**src/rtl/button_counter.sv**
```systemverilog
// Debounced push-button counter: per-button synchroniser, debouncer and press detector
// feeding a modulo-(MAX_COUNT+1) counter. Define BUTTON_COUNTER_DOWN_EN to add a down button.

module button_counter_path #(
  parameter int SYNC_STAGES     = 2,
  parameter int DEBOUNCE_CYCLES = 50000
) (
  input  logic clk,
  input  logic rst,
  input  logic btn_in,
  output logic press
);
  localparam int CNT_W = $clog2(DEBOUNCE_CYCLES + 1);
  localparam logic [CNT_W-1:0] CNT_LAST = CNT_W'(DEBOUNCE_CYCLES - 1);

  logic [SYNC_STAGES-1:0] sync_q, sync_d;
  logic                   db_q, db_d;
  logic                   db_prev_q, db_prev_d;
  logic [CNT_W-1:0]       cnt_q, cnt_d;
  logic                   s;

  // Accept a new level only after an unbroken run of disagreeing samples.
  always_comb begin
    sync_d    = {sync_q[SYNC_STAGES-2:0], btn_in};
    s         = sync_q[SYNC_STAGES-1];
    db_d      = db_q;
    cnt_d     = cnt_q;
    db_prev_d = db_q;
    if (s == db_q) begin
      cnt_d = '0;
    end else if (cnt_q == CNT_LAST) begin
      db_d  = s;
      cnt_d = '0;
    end else begin
      cnt_d = cnt_q + CNT_W'(1);
    end
  end

  assign press = db_q & ~db_prev_q;

  always_ff @(posedge clk) begin
    if (!rst) begin
      sync_q    <= '0;
      db_q      <= 1'b0;
      db_prev_q <= 1'b0;
      cnt_q     <= '0;
    end else begin
      sync_q    <= sync_d;
      db_q      <= db_d;
      db_prev_q <= db_prev_d;
      cnt_q     <= cnt_d;
    end
  end
endmodule

module button_counter #(
  parameter int             WIDTH           = 8,
  parameter longint unsigned MAX_COUNT      = (64'd1 << WIDTH) - 64'd1,
  parameter int             SYNC_STAGES     = 2,
  parameter int             DEBOUNCE_CYCLES = 50000
) (
  input  logic             clk,
  input  logic             rst,
  input  logic             btn_in,
`ifdef BUTTON_COUNTER_DOWN_EN
  input  logic             btn_dn,
`endif
  input  logic             clr,
  output logic [WIDTH-1:0] out,
  output logic             pressed,
  output logic             wrapped
);
  localparam logic [WIDTH-1:0] MAX_VAL = MAX_COUNT[WIDTH-1:0];

  logic             press_up;
  logic             press_dn;
  logic [WIDTH-1:0] out_q, out_d;
  logic             pressed_q, pressed_d;
  logic             wrapped_q, wrapped_d;

  button_counter_path #(
    .SYNC_STAGES    (SYNC_STAGES),
    .DEBOUNCE_CYCLES(DEBOUNCE_CYCLES)
  ) u_up_path (
    .clk   (clk),
    .rst   (rst),
    .btn_in(btn_in),
    .press (press_up)
  );

`ifdef BUTTON_COUNTER_DOWN_EN
  button_counter_path #(
    .SYNC_STAGES    (SYNC_STAGES),
    .DEBOUNCE_CYCLES(DEBOUNCE_CYCLES)
  ) u_dn_path (
    .clk   (clk),
    .rst   (rst),
    .btn_in(btn_dn),
    .press (press_dn)
  );
`else
  assign press_dn = 1'b0;
`endif

  // Clear wins over any press; opposing presses on one edge cancel out.
  always_comb begin
    out_d     = out_q;
    pressed_d = press_up | press_dn;
    wrapped_d = 1'b0;
    if (clr) begin
      out_d = '0;
    end else if (press_up && press_dn) begin
      out_d = out_q;
    end else if (press_up) begin
      if (out_q == MAX_VAL) begin
        out_d     = '0;
        wrapped_d = 1'b1;
      end else begin
        out_d = out_q + WIDTH'(1);
      end
    end else if (press_dn) begin
      if (out_q == '0) begin
        out_d     = MAX_VAL;
        wrapped_d = 1'b1;
      end else begin
        out_d = out_q - WIDTH'(1);
      end
    end
  end

  always_ff @(posedge clk) begin
    if (!rst) begin
      out_q     <= '0;
      pressed_q <= 1'b0;
      wrapped_q <= 1'b0;
    end else begin
      out_q     <= out_d;
      pressed_q <= pressed_d;
      wrapped_q <= wrapped_d;
    end
  end

  assign out     = out_q;
  assign pressed = pressed_q;
  assign wrapped = wrapped_q;
endmodule

```
**config.mk**
```make
export PLATFORM = asap7
export DESIGN_NAME = button_counter
export DESIGN_NICKNAME = d
export VERILOG_FILES = /design/src/rtl/button_counter.sv
export SDC_FILE = /design/constraint.sdc
export NUM_CORES = 1
export LEC_CHECK = 0
export BUFFER_PORTS_ARGS = -buffer_cell BUFx3_ASAP7_75t_R
export CAP_MARGIN = 0
export CORE_ASPECT_RATIO = 0.8
export CORE_UTILIZATION = 45
export CORNER = BC
export DETAILED_ROUTE_END_ITERATION = 8
export PLACE_DENSITY = 0.62
export SYNTH_ARGS = -nofsm -noshare
export SYNTH_HDL_FRONTEND = slang
export SYNTH_SLANG_ARGS = --single-unit
```
**constraint.sdc**
```tcl
# times in ps, capacitances in fF
create_clock -name clk -period 254 [get_ports clk]
set_input_delay 63.5 -clock clk [delete_from_list [all_inputs] [get_ports clk]]
set_output_delay 63.5 -clock clk [all_outputs]
set_load 10 [all_outputs]
```
==> impl_metrics.csv <==
group,metric,value,unit
status,status,"complete, no violations",
cells_and_area,instances_no_fill,196,
setup_path,critPathLaunch,"u_up_path.cnt_q[0]",
timing,slew_headroom,78.4,%
flow_run,drv_cap,0,
setup_path,r2r_slack,27,ps
yosys,synth-simple-area-share,28.0,%
cts,cts.sinks,30,
timing,tightest_slew,69.0,ps
cells_and_area,fill_cells,197,
timing,fmax,4.41,GHz
floorplan,core,41.0,um2
yosys,yosysWarnings,1,
yosys,synth_fa_ha_area_share,0,%
route,firstDrtPassIters,2,
setup_path,rr_worst_depth,5,
setup_path,endpoint,"u_up_path.cnt_q[9]",
global_routing,grt_max_degree,12,
cts,cts_tree,"built",
cts,cts_resized,0,
global_routing,grt_pass1_vias,1085,
route,wire_per_inst,1.38,um
yosys,syn_area_per_cell,0.138,um2
route,drc,0,
cells_and_area,n_antenna_cell,0,
cts,cts_buffers,5,
floorplan,die_w,9.27,um
setup_path,rr_endpoint,"u_up_path.cnt_q[9]",
route,vias_per_cell,6.08,
cells_and_area,seq_area,8.75,um2
route,ant_nets,0,
setup_path,cp_cell_sequence,"OR4x2, OR5x1, BUFx3, OAI21x1, OA211x2",
yosys,yosysTopAreaCell,"DFFHQNx1",
setup_path,worstPathRequired,282,ps
setup_path,r2r-start,"u_up_path.cnt_q[0]",
cts,clk_path_buf_depth,2,
global_routing,grt_overflow,0,
setup_path,max_stage_delay,63,ps
cts,cts_htree_levels,2,
setup_path,cp.depth,5,
setup_path,crit_family,"simple AND/OR/NAND/NOR gates",
timing,finalCritPeriodShare,89.2,%
yosys,synth_comb_area_leader,"simple AND/OR/NAND/NOR gates",
timing,rsz0062_at_grt,"false",
setup_path,worst_path_max_delay_cell,"OR5x1",
timing,fin_skew,3.01,ps
power,power_density,13000,nW/um2
route,routed_wirelength,271,um
placed_design,dp_slack,24.6,ps
timing,hold_viol,0,
cells_and_area,drive_gt1_share,33.1,%
placed_design,io_buffers,13,
setup_path,end_kind,"flop",
cts,cts_setup_buffers,0,
cells_and_area,multi_input_comb_area,8.85,um2
setup_path,cp_num_buf_inv,1,
route,vias,1192,
cts,clock_latency,36,ps
power,p_leak,0.0130,uW
timing,setup_ws,27.5,ps
yosys,synth_top_area_share,45.9,%
floorplan,rows,21,
hold_path,worstHoldPathType,"reg -> reg",
floorplan,die_area,72.5,um2
global_routing,grt_pass1_wl,461,um
cells_and_area,area_growth,11.9,%
yosys,synth.top_cells.by_area,"DFFHQNx1, OAI21x1, AND3x1",
timing,fin_tns_setup,0,ps
setup_path,arrival,255,ps
cts,cts_hold_buf,0,
timing,slew_violations,0,
timing,period_minus_slack,227,ps
placed_design,placed_cells,189,
placed_design,place_congestion,0.486,
yosys,synth_area,19.0,um2
cts,cts_root_buffer,"BUFx2",
floorplan,initial_core_util,46.4,%
cts,clk_pin_slew,19,ps
floorplan,ios,14,
global_routing,track_usage,5.09,%
setup_path,path_class,"reg -> reg",
yosys,synth_xor_area_share,5.05,%
timing,finalSetupViolCount,0,
cells_and_area,nNetsFinal,158,
yosys,syn_nets,142,
setup_path,cp_max_fo,11,
yosys,yosysSeqAreaShare,45.9,%
yosys,ys_ff_latch,30,
route,drt-initial-drc-count,18,
setup_path,startpoint_type,"flop",
yosys,netlist_instances,138,
yosys,synth_cell_types,24,
floorplan,die_y,7.82,um
yosys,synth_compound_area_share,13.4,%
placed_design,dp_hpwl,201,um
power,ir_worst_vdd,2.86,mV
==> metal layers <==
layer | wire length (um) | vias to the layer above | global-route usage (%) | part of all wire, %
M7 | 0 | - | 0 | 0
M6 | 0 | 0 | 0 | 0
M5 | 12 | 0 | 2.59 | 4.4
M4 | 19 | 17 | 2.95 | 7.0
M3 | 117 | 48 | 8.51 | 43
M2 | 121 | 622 | 11.3 | 45
M1 | - | 505 | - | -
==> area by class of cell <==
class	instances	area share [%]
clock buffers	7	2.40
inverters	17	3.49
multi-input cells	86	41.5
flip-flops and latches	30	41.1
well taps	42	5.75
repair buffers	14	5.75
==> worst min path at each step <==
stage	slack [ps]	start	endpoint	cells past startpoint
floorplan	33	u_up_path.sync_q[0]	u_up_path.sync_q[1]	1
global placement	33	u_up_path.sync_q[0]	u_up_path.sync_q[1]	1
detailed placement	33	u_up_path.sync_q[0]	u_up_path.sync_q[1]	1
CTS	33	u_up_path.sync_q[0]	u_up_path.sync_q[1]	1
global route	34	btn_in	u_up_path.sync_q[0]	2
finish	33	u_up_path.sync_q[0]	u_up_path.sync_q[1]	1
==> synth_stat cells (all sizes together) <==
cell type  instances
AND2               8
AND3              15
AND4               1
AND5               2
AO21               4
BUF                5
DFFHQN            30
INV               17
NAND2              7
NOR2               3
OA21               1
OA211              7
OAI21             11
OR2                3
OR3                9
OR4                6
OR5                3
XNOR2              2
XOR2               4
==> metrics by stage <==
| step | hold slack, ps | total power, uW | util (%) | instance area [um2] |
|---|---|---|---|---|
| detailed placement | 33.0 | 191 | 50.7 | 20.8 |
| finish | 33.1 | 277 | 51.9 | 21.3 |
| global placement | 33.2 | 191 | 50.7 | 20.8 |
| CTS | 33.2 | 279 | 51.9 | 21.3 |
| global route | 33.9 | 285 | 51.9 | 21.3 |
| floorplan | 32.6 | 190 | - | 19.0 |
==> flip-flops by register name (all words and copies together), names as in the netlist <==
signal               count
pressed                  1
u_up_path.cnt_q         16
u_up_path.sync_q         2
u_up_path.db_prev_d      1
u_up_path.db_prev_q      1
out                      8
wrapped                  1
==> where the power goes <==
part,internal [uW],switching [uW],total (uW)
combinational,2.89,3.16,6.06
clock,36.5,56.7,93.2
sequential,178,0.592,178
total,217,60.5,277
==> kinds of logic (layout without fill, tap and decap cells) <==
family | after synthesis | after routing
buffers and inverters | 22 | 38
DFF | 30 | 30
and+or+nand+nor | 57 | 57
xor gates and xnor gates | 6 | 6
AOI/OAI and AO/OA | 23 | 23
==> placed cells by master (no fill, tap or decap), types with 4 or more instances in the layout <==
master / n
DFFHQNx1: 30
INVx1: 17
AND3x1: 14
BUFx3: 14
OAI21x1: 11
AND2x2: 8
OR3x1: 8
NAND2x1: 7
OA211x2: 7
BUFx2: 7
AO21x1: 4
XOR2x2: 4
Power figures use the tool's default switching activity.
